<file path="src/rtl/riscv_core_rob_multi_if.sv">
// ============================================================================
//  Module      : riscv_core_rob_multi_if
//  Description : Allocation / completion / commit bundle between the issue
//                stage, execution units and the reorder buffer.
//  Revision    : 1.0 - initial release
// ============================================================================
`default_nettype none

interface riscv_core_rob_multi_if #(
    parameter int DEPTH   = 16,
    parameter int SLOT_W  = 4,
    parameter int RADDR_W = 5,
    parameter int NFILL   = 2
);
    // Allocation
    logic                      rob_alloc_req_val;
    logic                      rob_alloc_req_rdy;
    logic                      rob_alloc_req_wen;
    logic [RADDR_W-1:0]        rob_alloc_req_preg;
    logic [SLOT_W-1:0]         rob_alloc_resp_slot;
    // Completion
    logic [NFILL-1:0]          rob_fill_val;
    logic [NFILL*SLOT_W-1:0]   rob_fill_slot;
    logic [NFILL-1:0]          rob_fill_exc;
    // Squash
    logic                      rob_flush_val;
    // Commit
    logic                      rob_commit0_val;
    logic                      rob_commit1_val;
    logic                      rob_commit0_wen;
    logic                      rob_commit1_wen;
    logic [SLOT_W-1:0]         rob_commit0_slot;
    logic [SLOT_W-1:0]         rob_commit1_slot;
    logic [RADDR_W-1:0]        rob_commit0_rf_waddr;
    logic [RADDR_W-1:0]        rob_commit1_rf_waddr;
    logic                      rob_commit_exc;
    // Status
    logic [SLOT_W:0]           rob_count;
    logic                      rob_empty;
    logic                      rob_full;

    // Issue / execution side
    modport master (
        output rob_alloc_req_val, rob_alloc_req_wen, rob_alloc_req_preg,
        output rob_fill_val, rob_fill_slot, rob_fill_exc, rob_flush_val,
        input  rob_alloc_req_rdy, rob_alloc_resp_slot,
        input  rob_commit0_val, rob_commit1_val, rob_commit0_wen, rob_commit1_wen,
        input  rob_commit0_slot, rob_commit1_slot,
        input  rob_commit0_rf_waddr, rob_commit1_rf_waddr, rob_commit_exc,
        input  rob_count, rob_empty, rob_full
    );

    // Reorder buffer side
    modport slave (
        input  rob_alloc_req_val, rob_alloc_req_wen, rob_alloc_req_preg,
        input  rob_fill_val, rob_fill_slot, rob_fill_exc, rob_flush_val,
        output rob_alloc_req_rdy, rob_alloc_resp_slot,
        output rob_commit0_val, rob_commit1_val, rob_commit0_wen, rob_commit1_wen,
        output rob_commit0_slot, rob_commit1_slot,
        output rob_commit0_rf_waddr, rob_commit1_rf_waddr, rob_commit_exc,
        output rob_count, rob_empty, rob_full
    );
endinterface

`default_nettype wire

</file>
<file path="src/rtl/riscv_core_rob_multi.sv">
// ============================================================================
//  Module      : riscv_core_rob_multi
//  Description : Reorder buffer. In-order allocation, out-of-order completion
//                on NFILL ports, in-order retirement of up to two entries per
//                cycle, flush and precise exception squash.
//  Revision    : 1.0 - initial release
// ============================================================================
`default_nettype none

module riscv_core_rob_multi #(
    parameter int DEPTH   = 16,
    parameter int SLOT_W  = 4,
    parameter int RADDR_W = 5,
    parameter int NFILL   = 2
) (
    input  wire logic                    clk_i,
    input  wire logic                    reset_ni,
    riscv_core_rob_multi_if.slave        rob
);

    // ------------------------------------------------------------------
    // State
    // ------------------------------------------------------------------
    logic [SLOT_W:0]       head_q, head_d;
    logic [SLOT_W:0]       tail_q, tail_d;
    logic [DEPTH-1:0]      val_q,  val_d;
    logic [DEPTH-1:0]      pend_q, pend_d;
    logic [DEPTH-1:0]      exc_q,  exc_d;
    logic [DEPTH-1:0]      wen_q,  wen_d;
    logic [RADDR_W-1:0]    waddr_q [DEPTH];
    logic [RADDR_W-1:0]    waddr_d [DEPTH];

    // ------------------------------------------------------------------
    // Combinational status
    // ------------------------------------------------------------------
    logic [SLOT_W-1:0]     w_h0, w_h1, w_tail;
    logic [SLOT_W:0]       w_count;
    logic                  w_full, w_empty, w_rdy, w_alloc;
    logic                  w_ready0, w_ready1;
    logic                  w_commit0, w_commit1, w_cexc;

    assign w_h0    = head_q[SLOT_W-1:0];
    assign w_h1    = w_h0 + {{(SLOT_W-1){1'b0}}, 1'b1};  // wraps with the ring
    assign w_tail  = tail_q[SLOT_W-1:0];
    assign w_count = tail_q - head_q;
    assign w_full  = (head_q[SLOT_W] != tail_q[SLOT_W]) && (w_h0 == w_tail);
    assign w_empty = (head_q == tail_q);

    // Ready depends on registered occupancy only: a commit this cycle does
    // not open a slot until the next cycle.
    assign w_rdy   = !w_full && !rob.rob_flush_val;
    assign w_alloc = rob.rob_alloc_req_val && w_rdy;

    assign w_ready0  = val_q[w_h0] && !pend_q[w_h0];
    assign w_ready1  = val_q[w_h1] && !pend_q[w_h1];
    assign w_commit0 = w_ready0 && !rob.rob_flush_val;
    assign w_cexc    = w_commit0 && exc_q[w_h0];
    // The second port only retires behind a clean head, so an exception is
    // always the last instruction to retire.
    assign w_commit1 = w_commit0 && !exc_q[w_h0] && w_ready1 && !exc_q[w_h1]
                       && (w_count >= (SLOT_W+1)'(2));

    // ------------------------------------------------------------------
    // Outputs; slot/address fields read zero when their port is idle
    // ------------------------------------------------------------------
    assign rob.rob_alloc_req_rdy    = w_rdy;
    assign rob.rob_alloc_resp_slot  = w_tail;
    assign rob.rob_commit0_val      = w_commit0;
    assign rob.rob_commit1_val      = w_commit1;
    assign rob.rob_commit_exc       = w_cexc;
    assign rob.rob_commit0_wen      = w_commit0 && !exc_q[w_h0] && wen_q[w_h0];
    assign rob.rob_commit1_wen      = w_commit1 && wen_q[w_h1];
    assign rob.rob_commit0_slot     = w_commit0 ? w_h0 : '0;
    assign rob.rob_commit1_slot     = w_commit1 ? w_h1 : '0;
    assign rob.rob_commit0_rf_waddr = w_commit0 ? waddr_q[w_h0] : '0;
    assign rob.rob_commit1_rf_waddr = w_commit1 ? waddr_q[w_h1] : '0;
    assign rob.rob_count            = w_count;
    assign rob.rob_empty            = w_empty;
    assign rob.rob_full             = w_full;

    // Next-state: squash, else fills, retirement and allocation together
    always_comb begin
        head_d  = head_q;
        tail_d  = tail_q;
        val_d   = val_q;
        pend_d  = pend_q;
        exc_d   = exc_q;
        wen_d   = wen_q;
        for (int i = 0; i < DEPTH; i++) begin
            waddr_d[i] = waddr_q[i];
        end

        if (rob.rob_flush_val || w_cexc) begin
            // Flush and exception retirement both empty the ring.
            head_d = '0;
            tail_d = '0;
            val_d  = '0;
            pend_d = '0;
            exc_d  = '0;
        end else begin
            // Eligibility uses registered flags so that several ports hitting
            // one slot all apply; the highest port lands last and wins.
            for (int k = 0; k < NFILL; k++) begin
                if (rob.rob_fill_val[k]
                    && val_q[rob.rob_fill_slot[k*SLOT_W +: SLOT_W]]
                    && pend_q[rob.rob_fill_slot[k*SLOT_W +: SLOT_W]]) begin
                    pend_d[rob.rob_fill_slot[k*SLOT_W +: SLOT_W]] = 1'b0;
                    exc_d[rob.rob_fill_slot[k*SLOT_W +: SLOT_W]]  = rob.rob_fill_exc[k];
                end
            end

            if (w_commit0) begin
                val_d[w_h0] = 1'b0;
            end
            if (w_commit1) begin
                val_d[w_h1] = 1'b0;
            end
            head_d = head_q + {{SLOT_W{1'b0}}, w_commit0} + {{SLOT_W{1'b0}}, w_commit1};

            // The tail slot is never a committing slot unless the ring is
            // full, in which case no allocation happens.
            if (w_alloc) begin
                val_d[w_tail]   = 1'b1;
                pend_d[w_tail]  = 1'b1;
                exc_d[w_tail]   = 1'b0;
                wen_d[w_tail]   = rob.rob_alloc_req_wen;
                waddr_d[w_tail] = rob.rob_alloc_req_preg;
                tail_d          = tail_q + {{SLOT_W{1'b0}}, 1'b1};
            end
        end
    end

    // State registers, cleared immediately by reset
    always_ff @(posedge clk_i or negedge reset_ni) begin
        if (!reset_ni) begin
            head_q <= '0;
            tail_q <= '0;
            val_q  <= '0;
            pend_q <= '0;
            exc_q  <= '0;
            wen_q  <= '0;
            for (int i = 0; i < DEPTH; i++) begin
                waddr_q[i] <= '0;
            end
        end else begin
            head_q <= head_d;
            tail_q <= tail_d;
            val_q  <= val_d;
            pend_q <= pend_d;
            exc_q  <= exc_d;
            wen_q  <= wen_d;
            for (int i = 0; i < DEPTH; i++) begin
                waddr_q[i] <= waddr_d[i];
            end
        end
    end

endmodule

`default_nettype wire
</file>
<file path="src/flat_wrapper.sv">
// flat-port wrapper written by rule: the top's interface ports become plain ports
module riscv_core_rob_multi_flat 
#(
    parameter int DEPTH   = 16,
    parameter int SLOT_W  = 4,
    parameter int RADDR_W = 5,
    parameter int NFILL   = 2
)
  (clk_i, reset_ni, rob_rob_alloc_req_val, rob_rob_alloc_req_wen, rob_rob_alloc_req_preg, rob_rob_fill_val, rob_rob_fill_slot, rob_rob_fill_exc, rob_rob_flush_val, rob_rob_alloc_req_rdy, rob_rob_alloc_resp_slot, rob_rob_commit0_val, rob_rob_commit1_val, rob_rob_commit0_wen, rob_rob_commit1_wen, rob_rob_commit0_slot, rob_rob_commit1_slot, rob_rob_commit0_rf_waddr, rob_rob_commit1_rf_waddr, rob_rob_commit_exc, rob_rob_count, rob_rob_empty, rob_rob_full);
  riscv_core_rob_multi_if #(.DEPTH(DEPTH), .SLOT_W(SLOT_W), .RADDR_W(RADDR_W), .NFILL(NFILL)) rob_i ();
  input  wire logic clk_i;
  input  wire logic reset_ni;
  input wire logic [$bits(rob_i.rob_alloc_req_val)-1:0] rob_rob_alloc_req_val;
  input wire logic [$bits(rob_i.rob_alloc_req_wen)-1:0] rob_rob_alloc_req_wen;
  input wire logic [$bits(rob_i.rob_alloc_req_preg)-1:0] rob_rob_alloc_req_preg;
  input wire logic [$bits(rob_i.rob_fill_val)-1:0] rob_rob_fill_val;
  input wire logic [$bits(rob_i.rob_fill_slot)-1:0] rob_rob_fill_slot;
  input wire logic [$bits(rob_i.rob_fill_exc)-1:0] rob_rob_fill_exc;
  input wire logic [$bits(rob_i.rob_flush_val)-1:0] rob_rob_flush_val;
  output wire logic [$bits(rob_i.rob_alloc_req_rdy)-1:0] rob_rob_alloc_req_rdy;
  output wire logic [$bits(rob_i.rob_alloc_resp_slot)-1:0] rob_rob_alloc_resp_slot;
  output wire logic [$bits(rob_i.rob_commit0_val)-1:0] rob_rob_commit0_val;
  output wire logic [$bits(rob_i.rob_commit1_val)-1:0] rob_rob_commit1_val;
  output wire logic [$bits(rob_i.rob_commit0_wen)-1:0] rob_rob_commit0_wen;
  output wire logic [$bits(rob_i.rob_commit1_wen)-1:0] rob_rob_commit1_wen;
  output wire logic [$bits(rob_i.rob_commit0_slot)-1:0] rob_rob_commit0_slot;
  output wire logic [$bits(rob_i.rob_commit1_slot)-1:0] rob_rob_commit1_slot;
  output wire logic [$bits(rob_i.rob_commit0_rf_waddr)-1:0] rob_rob_commit0_rf_waddr;
  output wire logic [$bits(rob_i.rob_commit1_rf_waddr)-1:0] rob_rob_commit1_rf_waddr;
  output wire logic [$bits(rob_i.rob_commit_exc)-1:0] rob_rob_commit_exc;
  output wire logic [$bits(rob_i.rob_count)-1:0] rob_rob_count;
  output wire logic [$bits(rob_i.rob_empty)-1:0] rob_rob_empty;
  output wire logic [$bits(rob_i.rob_full)-1:0] rob_rob_full;
  assign rob_i.rob_alloc_req_val = rob_rob_alloc_req_val;
  assign rob_i.rob_alloc_req_wen = rob_rob_alloc_req_wen;
  assign rob_i.rob_alloc_req_preg = rob_rob_alloc_req_preg;
  assign rob_i.rob_fill_val = rob_rob_fill_val;
  assign rob_i.rob_fill_slot = rob_rob_fill_slot;
  assign rob_i.rob_fill_exc = rob_rob_fill_exc;
  assign rob_i.rob_flush_val = rob_rob_flush_val;
  assign rob_rob_alloc_req_rdy = rob_i.rob_alloc_req_rdy;
  assign rob_rob_alloc_resp_slot = rob_i.rob_alloc_resp_slot;
  assign rob_rob_commit0_val = rob_i.rob_commit0_val;
  assign rob_rob_commit1_val = rob_i.rob_commit1_val;
  assign rob_rob_commit0_wen = rob_i.rob_commit0_wen;
  assign rob_rob_commit1_wen = rob_i.rob_commit1_wen;
  assign rob_rob_commit0_slot = rob_i.rob_commit0_slot;
  assign rob_rob_commit1_slot = rob_i.rob_commit1_slot;
  assign rob_rob_commit0_rf_waddr = rob_i.rob_commit0_rf_waddr;
  assign rob_rob_commit1_rf_waddr = rob_i.rob_commit1_rf_waddr;
  assign rob_rob_commit_exc = rob_i.rob_commit_exc;
  assign rob_rob_count = rob_i.rob_count;
  assign rob_rob_empty = rob_i.rob_empty;
  assign rob_rob_full = rob_i.rob_full;
  riscv_core_rob_multi #(.DEPTH(DEPTH), .SLOT_W(SLOT_W), .RADDR_W(RADDR_W), .NFILL(NFILL)) u_core (.clk_i(clk_i), .reset_ni(reset_ni), .rob(rob_i));
endmodule
</file>
<file path="config.mk">
export PLATFORM = asap7
export DESIGN_NAME = riscv_core_rob_multi_flat
export DESIGN_NICKNAME = d
export VERILOG_FILES = /design/src/rtl/riscv_core_rob_multi_if.sv /design/src/rtl/riscv_core_rob_multi.sv /design/src/flat_wrapper.sv
export SDC_FILE = /design/constraint.sdc
export NUM_CORES = 1
export LEC_CHECK = 0
export ABC_AREA = 1
export BUFFER_PORTS_ARGS = -buffer_cell BUFx2_ASAP7_75t_R
export CAP_MARGIN = 20
export CORE_ASPECT_RATIO = 1.25
export CORE_MARGIN = 1.2
export CORE_UTILIZATION = 68
export CORNER = WC
export CTS_BUF_LIST = BUFx16f_ASAP7_75t_R
export CTS_CLUSTER_DIAMETER = 10
export DETAILED_ROUTE_END_ITERATION = 7
export PLACE_DENSITY = 0.89
export REMOVE_ABC_BUFFERS = 1
export SKIP_CTS_REPAIR_TIMING = 1
export SLEW_MARGIN = 10
export SYNTH_ARGS = -nofsm -noshare
export SYNTH_HDL_FRONTEND = slang
export SYNTH_SLANG_ARGS = --single-unit
</file>
<file path="constraint.sdc">
# times in ps, capacitances in fF
create_clock -name clk_i -period 1780 [get_ports clk_i]
set_input_delay 178 -clock clk_i [delete_from_list [all_inputs] [get_ports clk_i]]
set_output_delay 178 -clock clk_i [all_outputs]
set_load 3 [all_outputs]
</file>
==> summary.txt, run 1 <==
Layout
  • Seq. cell area: about 58 sq um
  • Final net count: ~1800
  • Antenna diode count: 0
  • Commonest cells after routing, fill and taps aside: NAND2x1, INVx1, NOR2x1, DFFASRHQNx1, TIEHIx1
  • Multi-input gate area: between 100 and 150 sq um
  • Layout fillers: ~1400
  • Share of cells above drive strength 1: 0.166
  • Synthesis-to-finish area growth: 6.43%
  • Commonest non-fill, non-tap cell in the layout: NAND2x1

Floorplan
  • Cell row count: 70
  • IO Pins: 57
  • DIE WIDTH: roughly 18 um
  • Initial core utilization: 0.694
  • Area of the die: ~380 sq um
  • Die Y: approximately 22 um
  • Core box area: between 200 and 300 sq um

Status
  • Status: finished clean

Clock network
  • # clock sinks: approximately 150
  • CTS tree: done
  • Worst-Skew Late Latency: roughly 87 ps
  • Root buf cell: BUFx16f
  • H-tree level count: 4
  • Maximum clock path buffer count: 2
  • Clock buffer count from CTS: 17
  • Clk slew on worst S/H paths: 18 ps

Power and ir drop
  • Worst VDD drop: around 1 mV
  • Power share of the clock group: 0.432
  • Switching Power: 0.0000732 W
  • Power share of the combinational group: 0.241
  • Internal power: 0.000139 W
  • Switching share of power: 0.342
  • Pwr dens: 1000 nW/um^2
  • Leak: 2390 nW
  • Reg power frac: 0.327

Drt
  • M2 WL: about 1400 um
  • Post-route ant nets: 0
  • DRT iter0 DRCs: 362
  • Via count: between 15000 and 20000
  • Wire length on M4: approximately 650 um
  • Router iterations before antenna repair: 4
  • Avg WL per Cell: between 2 and 3 um
  • Drt total wl: around 5100 um
  • Routed wl M3: about 2800 um
  • Vias per inst: a little over 8
  • DRC viols: 0

Worst setup path
  • Critical path class: flop to primary output
  • CP Data Arrival Time: about 1100 ps
  • Startpoint types: flop
  • WP data required: between 1500 and 2000 ps
  • Worst Path Max Fanout: 45
  • CP endpoint kind: primary output

GRT
  • Vias in the first global route: about 14000
  • Gr usage total: 0.159
  • Largest net degree at the start of global routing: 85
  • Global route overflow: 0
  • First-pass GRT wire length: around 7700 um

Timing
  • Fin Clk Skew: a little under 10 ps
  • Hold Slack: 96.4 ps
  • Tmin final: approximately 1200 ps
  • RSZ-0062 raised after global routing: no
  • Worst slew pin tran: between 200 and 300 ps
  • Fmax: roughly 810 MHz
  • Worst relative slew slack: 0.185
  • Crit share post-route: 0.693
  • Final setup vio count: 0
  • Setup_tns: 0 ps
  • Slew Limit Fails: 0
  • Final hold violations: 0

Yosys
  • Adder-cell share of the synthesized area: 0.00305
  • Mapped Area: about 200 sq um
  • Synth Register Bits: around 150
  • Simple-Gate Fraction of Synth Area: 0.305
  • Async S/R FF share, synth: 1.00
  • Syn. warnings: 1
  • Distinct cell type count after synthesis: 35
  • Cell count after synthesis: 1617
  • Ys flop type: DFFASRHQNx1
  • Mapped Avg Cell Area: between 0.1 and 0.15 sq um
  • XOR/XNOR share of the synthesized area: 0.00957
  • Largest family of logic cells by synthesized area: simple AND/OR/NAND/NOR gates
  • Sequential area share after synthesis: 0.290
  • Compound-Gate Fraction of Synth Area: 0.291

Job
  • Max-cap violation count: 0

Hold path
  • Tightest Hold Check Type: primary input to async pin

Placed design
  • I/O Buffers: 56
  • Gp weighted congestion: a little over 0.6
  • Detailed placement HPWL: between 3000 and 4000 um
## through the flow
| step | total power [W] | worst slack, ps | instance area [sq um] | std cells | utilization |
|---|---|---|---|---|---|
| after global routing | 0.000218 | 528 | 214 | 1893 | 0.738 |
| final | 0.000214 | 547 | 214 | 1893 | 0.738 |
| after global placement | 0.000121 | 690 | 206 | 1861 | 0.712 |
| after CTS | 0.000212 | 582 | 214 | 1892 | 0.737 |
| after floorplan | 0.000111 | 68.3 | 197 | 1651 | - |
| after detailed placement | 0.000121 | 673 | 206 | 1861 | 0.712 |
## sequential cells by signal (all words and copies together) (netlist names)
register,flops
u_core.wen_q,16
u_core.exc_q,16
u_core.val_q,16
u_core.waddr_q,80
u_core.tail_q,5
u_core.pend_q,16
u_core.head_q,5
## worst max-delay path: stages (launching register included)
cell and delay [ps]:
DFFASRHQNx1 80, BUFx5 101, INVx3 122, NOR2x2 92
BUFx2 124, AOI22x1 38, AND3x1 36, NOR2x1 26
NAND2x2 28, INVx2 24, NOR2x1 76, NAND2x1 94
NOR2x1 32, BUFx2 48
## layer usage
| metal | global-route usage | up-vias | share of wire |
|---|---|---|---|
| M3 | 0.360 | 1463 | 0.54 |
| M1 | - | 5409 | - |
| M2 | 0.321 | 8413 | 0.28 |
| M7 | 0 | - | 0 |
| M5 | 0.0595 | 0 | 0.053 |
| M4 | 0.0311 | 185 | 0.13 |
| M6 | 0 | 0 | 0 |
## cells in the mapped netlist, types with 2 or more instances
cell | instances | area share
NAND2x2 | 18 | 0.013
BUFx2 | 74 | 0.027
OR4x1 | 4 | 0.0020
NAND2x1 | 275 | 0.12
BUFx4f | 11 | 0.0064
OAI21x1 | 80 | 0.046
AO221x1 | 28 | 0.020
BUFx3 | 23 | 0.010
INVx1 | 199 | 0.043
XNOR2x2 | 5 | 0.0040
XOR2x2 | 7 | 0.0056
NOR2x2 | 5 | 0.0036
OA211x2 | 2 | 0.0012
OA21x2 | 121 | 0.061
INVx2 | 7 | 0.0020
AO22x1 | 52 | 0.034
AOI21x1 | 124 | 0.072
AO21x1 | 36 | 0.016
INVx4 | 3 | 0.0013
FAx1 | 3 | 0.0030
AND2x2 | 20 | 0.0087
AND3x1 | 38 | 0.017
NAND3x1 | 55 | 0.044
BUFx6f | 6 | 0.0044
NOR2x1 | 178 | 0.077
OAI22x1 | 36 | 0.026
AOI211x1 | 3 | 0.0026
BUFx12f | 5 | 0.0065
AOI22x1 | 16 | 0.012
DFFASRHQNx1 | 154 | 0.29
NOR3x1 | 21 | 0.017
OR3x1 | 5 | 0.0022
## power groups by stage
| stage | Sequential (W) | Clock, W | Combinational, W |
|---|---|---|---|
| after floorplan | 0.0000722 | 0 | 0.0000386 |
| after global placement | 0.0000709 | 0 | 0.0000500 |
| after detailed placement | 0.0000710 | 0 | 0.0000505 |
| after CTS | 0.0000699 | 0.0000919 | 0.0000507 |
| after global routing | 0.0000700 | 0.0000946 | 0.0000534 |
| final | 0.0000699 | 0.0000925 | 0.0000517 |
## worst paths after layout
| path | from | end | slack [ps] | cells past startpoint |
|---|---|---|---|---|
| max | u_core.head_q[1]$_DFF_PN0_ | rob_rob_commit1_slot[0] | 547 | 13 |
| min reg2reg | u_core.waddr_q[12]$_DFFE_PN0P_ | u_core.waddr_q[12]$_DFFE_PN0P_ | 103 | 2 |
| max in group asynchronous | reset_ni | u_core.waddr_q[6]$_DFFE_PN0P_ | 1482 | 2 |
| min | reset_ni | u_core.val_q[10]$_DFF_PN0_ | 96 | 1 |
| min in group clk_i | u_core.waddr_q[12]$_DFFE_PN0P_ | u_core.waddr_q[12]$_DFFE_PN0P_ | 103 | 2 |
| max reg2reg | u_core.head_q[0]$_DFF_PN0_ | u_core.head_q[4]$_DFF_PN0_ | 649 | 15 |
## area by class of cell
class	instances	share of cell area
Tie cell	154	0.0315
Clock inverter	14	0.00859
Clock buffer	17	0.0255
Sequential cell	154	0.273
Timing Repair Buffer	71	0.0268
Inverter	210	0.0442
Tap cell	140	0.0191
Multi-Input combinational cell	1133	0.572
## cells by family after synthesis
group / count (synthesis)
AOI/OAI and AO/OA: 498
adders and majority gates: 3
xor gates and xnor gates: 12
buffers and inverters: 329
and+or+nand+nor: 620
DFF: 154
other: 1
Note: power is estimated with default switching activity, not from simulation.
==> run 2, diff against run 1 <==
- CORE_UTILIZATION: 68 -> 63
- PLACE_DENSITY: 0.89 -> 0.83
- clock period: 1780 -> 1160 ps (I/O delays scaled with it)
==> summary.txt, run 2 (synthesized netlist as in run 1, its figures left out) <==
Timing
  • Fmax: between 900 and 1000 MHz
  • Worst relative slew slack: 0.0740
  • Crit share post-route: 0.900
  • Slew Limit Fails: 0
  • Fin worst setup slack: about 120 ps
  • Tmin final: approximately 1000 ps
  • Fin Clk Skew: 7.87 ps
  • Worst slew pin tran: about 300 ps
  • RSZ-0062 raised after global routing: no
  • Final setup vio count: 0
  • Final hold violations: 0

Clock network
  • Worst-Skew Late Latency: roughly 85 ps
  • Maximum clock path buffer count: 2
  • CTS tree: done
  • Clock buffer count from CTS: 17
  • Clk slew on worst S/H paths: 18 ps
  • # clock sinks: around 150
  • Root buf cell: BUFx16f
  • H-tree level count: 4

Drt
  • DRT iter0 DRCs: around 440
  • Drt total wl: approximately 5000 um
  • Vias per inst: 8.01
  • Avg WL per Cell: about 2.7 um
  • Via count: around 15000
  • DRC viols: 0
  • Post-route ant nets: 0
  • Router iterations before antenna repair: 5

Layout
  • Layout fillers: about 1700
  • Seq. cell area: 58.4 sq um
  • Commonest cells after routing, fill and taps aside: NAND2x1, INVx1, NOR2x1, DFFASRHQNx1, TIEHIx1
  • Largest register by flop count: u_core.waddr_q
  • Final net count: ~1800
  • Final Cell Area: between 200 and 250 sq um
  • Antenna diode count: 0
  • Max FFs per register: 80
  • Commonest non-fill, non-tap cell in the layout: NAND2x1
  • Share of cells above drive strength 1: 0.169
  • Multi-input gate area: approximately 120 sq um
  • Synthesis-to-finish area growth: 6.40%
  • Fin cells: 1906

Worst setup path
  • Critical path class: flop to primary output
  • Reg2Reg Depth: 15
  • Worst Path Max Fanout: around 60
  • CP Data Arrival Time: roughly 900 ps
  • WP data required: ~1000 ps
  • CP endpoint kind: primary output
  • Startpoint types: flop

Floorplan
  • Cell row count: 73
  • DIE WIDTH: about 18 um
  • Die Y: between 20 and 25 um
  • Core box area: 314 sq um
  • IO Pins: between 50 and 60
  • Initial core utilization: 0.640
  • Area of the die: roughly 410 sq um

Placed design
  • I/O Buffers: 56
  • Placed cell area: between 200 and 250 sq um
  • Gp weighted congestion: 0.619
  • Detailed placement HPWL: approximately 3600 um
  • Placed cell count: about 1900
  • Post-Place Setup Slack: 190 ps

Hold path
  • Tightest Hold Check Type: primary input to async pin

Power and ir drop
  • Pwr dens: 1530 nW/um^2
  • Worst VDD drop: between 1 and 1.5 mV
  • Leak: around 2400 nW
  • Total Power: roughly 0.00033 W

GRT
  • Largest net degree at the start of global routing: 65
  • First-pass GRT wire length: approximately 7700 um
  • Gr usage total: 0.148
  • Vias in the first global route: 13803
  • Global route overflow: 0

Status
  • Status: finished clean

Job
  • Max-cap violation count: 0
[run 2: changes by cell type in the layout (fill, tap and decap cells not counted), sizes merged]
cell and delta:
BUF +6, CKINVDC -2, INV +3
[run 2: path summary, 6_finish.rpt]
kind	endpoint	startpoint	slack, ps
setup / recovery	rob_rob_commit1_slot[0]	u_core.head_q[0]$_DFF_PN0_	116
hold / removal	u_core.pend_q[1]$_DFF_PN0_	reset_ni	49
setup reg to reg	u_core.head_q[4]$_DFF_PN0_	u_core.head_q[0]$_DFF_PN0_	166
hold reg to reg	u_core.waddr_q[58]$_DFFE_PN0P_	u_core.waddr_q[58]$_DFFE_PN0P_	103
max in group asynchronous	u_core.val_q[11]$_DFF_PN0_	reset_ni	887
min in group clk_i	u_core.tail_q[0]$_DFFE_PN0P_	rob_rob_alloc_req_val	94
[run 2: final cells by class]
cell class / instances / area share
tap: 146 / 0.0199
multi-input combinational: 1133 / 0.572
clock inverter: 15 / 0.00688
timing repair buffer: 77 / 0.0274
sequential: 154 / 0.273
tie: 154 / 0.0315
inverter: 210 / 0.0442
clock buffer: 17 / 0.0255
[run 2: metrics by stage]
stage                     setup TNS [ps]  hold slack [ps]  utilization
after global routing                   0             49.5        0.681
after CTS                              0             45.4        0.681
after detailed placement               0              103        0.659
final                                  0             48.9        0.681
after floorplan                   -70958             87.8            -
after global placement                 0              103        0.659
[run 2: layer usage]
layer  wire length, um  track usage  share of wire  up-vias
M3                2790        0.336           0.55     1254
M5                 160       0.0357          0.031        2
M6                   0            0              0        0
M1                   -            -              -     5422
M2                1560        0.309           0.31     8459
M7                   0            0              0        -
M4                 568       0.0314           0.11      135
[run 2: power by group]
group	internal (W)	switching (W)
Combinational	0.0000287	0.0000476
Sequential	0.000101	0.00000635
Clock	0.0000833	0.0000591
Total	0.000213	0.000113
[run 2: critical path: stages, from the launching register on]
cell,delay [ps]
DFFASRHQNx1,160
NOR2x2,42
BUFx3,88
XOR2x2,174
OAI21x1,52
AOI21x1,29
NOR2x1,26
NAND2x1,32
NOR2x2,57
NAND2x1,72
NOR2x1,42
BUFx2,48
==> run 3, diff against run 2 <==
- CORE_UTILIZATION: 63 -> 40
- CTS_BUF_LIST: BUFx16f_ASAP7_75t_R -> default
- PLACE_DENSITY: 0.83 -> default
==> summary.txt, run 3 (synthesized netlist as in run 1, its figures left out) <==
Power and ir drop
  • Switching Power: roughly 0.00012 W
  • Pwr dens: 1570 nW/um^2
  • Leak: roughly 2400 nW
  • Reg power frac: 0.315
  • Worst VDD drop: between 1 and 1.5 mV
  • Switching share of power: 0.348
  • Power share of the combinational group: 0.231
  • Internal power: around 0.00022 W
  • Total Power: 0.000340 W
  • Power share of the clock group: 0.454

Layout
  • Antenna diode count: 0
  • Largest register by flop count: u_core.waddr_q
  • Max FFs per register: 80
  • Commonest cells after routing, fill and taps aside: NAND2x1, INVx1, NOR2x1, DFFASRHQNx1, TIEHIx1
  • Final Cell Area: 217 sq um
  • Commonest non-fill, non-tap cell in the layout: NAND2x1
  • Final net count: ~1800
  • Synthesis-to-finish area growth: 7.72%
  • Fin cells: between 1500 and 2000
  • Share of cells above drive strength 1: 0.171

Clock network
  • # clock sinks: 154
  • Maximum clock path buffer count: 2
  • Clock buffer count from CTS: 17
  • Clk slew on worst S/H paths: ~21 ps
  • H-tree level count: 4
  • Root buf cell: BUFx8
  • Worst-Skew Late Latency: between 100 and 150 ps
  • CTS tree: done

Drt
  • DRT iter0 DRCs: 313
  • Post-route ant nets: 0
  • Via count: between 15000 and 20000
  • DRC viols: 0
  • Drt total wl: 5550 um
  • Avg WL per Cell: roughly 2.9 um
  • Router iterations before antenna repair: 4
  • Vias per inst: around 7.7

Timing
  • Slew Limit Fails: 0
  • RSZ-0062 raised after global routing: no
  • Tmin final: ~1100 ps
  • Worst slew pin tran: 260 ps
  • Final hold violations: 0
  • Final setup vio count: 0
  • Hold Slack: roughly 22 ps
  • Fin Clk Skew: between 20 and 25 ps
  • Crit share post-route: 0.969
  • Worst relative slew slack: 0.188
  • Fmax: a little under 900 MHz

GRT
  • Global route overflow: 0
  • Routing usage on M3: 0.239
  • Vias in the first global route: 13502
  • Most Crowded Layer GR: M3
  • M2 usage: 0.238
  • Global routing usage on M4: 0.0222
  • Largest net degree at the start of global routing: 80
  • First-pass GRT wire length: between 8000 and 9000 um
  • Gr usage total: 0.108

Placed design
  • Placed cell count: ~1900
  • Gp weighted congestion: ~0.63
  • Detailed placement HPWL: 3940 um
  • I/O Buffers: 56
  • Placed cell area: roughly 210 sq um

Floorplan
  • DIE WIDTH: 22.5 um
  • Core box area: about 500 sq um
  • Initial core utilization: 0.405
  • Die Y: around 27 um
  • Cell row count: 92
  • IO Pins: 57
  • Area of the die: a little over 600 sq um

Hold path
  • Tightest Hold Check Type: primary input to async pin

Job
  • Max-cap violation count: 0

Worst setup path
  • Startpoint types: flop
  • Worst Path Max Fanout: 56
  • WP data required: ~1000 ps
  • Reg2Reg Depth: 18
  • Flop-to-flop setup slack: ~140 ps
  • CP Data Arrival Time: about 1000 ps
  • Reg2reg start: u_core.head_q[0]$_DFF_PN0_
  • Worst r2r dst: u_core.head_q[4]$_DFF_PN0_
  • CP endpoint kind: primary output
  • Critical path class: flop to primary output

Status
  • Status: finished clean
-- run 3: changes by cell type in the layout (fill, tap and decap cells not counted), sizes merged --
cell,delta
CKINVDC,+4
INV,-6
BUF,+5
-- run 3: critical path: stages, from the launching register on --
cell and delay [ps]:
DFFASRHQNx1 103, BUFx5 126, AND2x2 93, BUFx2 111, AO22x1 78, NOR2x1 23, NOR2x1 27, NAND2x2 28
INVx2 25, NOR2x1 60, NAND2x1 85, NOR2x1 30, BUFx2 49
-- run 3: layout make-up --
cell class	count	area, sq um
Inverter	210	9.45
Clock inverter	13	2.52
Timing Repair Buffer	80	6.12
Sequential cell	154	58.4
Multi-Input combinational cell	1133	122
Clock buffer	19	5.69
Tie cell	154	6.74
Tap cell	184	5.37
Fill cell	2601	280
-- run 3: power by group through the flow --
stage               Sequential [W]  Clock [W]  Combinational, W
floorplan                 0.000111          0         0.0000583
global placement          0.000109          0         0.0000774
detailed placement        0.000109          0         0.0000775
CTS                       0.000107   0.000155         0.0000779
global route              0.000107   0.000161         0.0000817
finish                    0.000107   0.000154         0.0000786
-- run 3: per-layer routing --
metal / wire length, um / up-vias / share of wire
M1: - / 5429 / -
M2: 2060 / 8672 / 0.37
M3: 2990 / 888 / 0.54
M4: 386 / 90 / 0.069
M5: 124 / 0 / 0.022
M6: 0 / 0 / 0
M7: 0 / - / 0
-- run 3: stage by stage --
step,TNS [ps],worst slack [ps],utilization
final,0,36.4,0.436
after global routing,0,8.01,0.436
after CTS,0,44.4,0.436
after detailed placement,0,149,0.420
after global placement,0,163,0.420
after floorplan,-70958,-552,-
-- run 3: how the worst max path moves through the flow --
| stage | slack [ps] | to | depth (start not counted) | from |
|---|---|---|---|---|
| 2_1_floorplan | -552 | u_core.pend_q[0]$_DFF_PN0_ | 9 | u_core.head_q[0]$_DFF_PN0_ |
| 3_3_place_gp | 163 | u_core.head_q[4]$_DFF_PN0_ | 15 | u_core.head_q[0]$_DFF_PN0_ |
| 3_5_place_dp | 149 | u_core.head_q[4]$_DFF_PN0_ | 15 | u_core.head_q[0]$_DFF_PN0_ |
| 4_1_cts | 44 | rob_rob_commit1_rf_waddr[0] | 13 | u_core.head_q[0]$_DFF_PN0_ |
| 5_1_grt | 8 | rob_rob_commit1_slot[2] | 12 | u_core.head_q[0]$_DFF_PN0_ |
| 6_report | 36 | rob_rob_commit1_slot[2] | 12 | u_core.head_q[0]$_DFF_PN0_ |
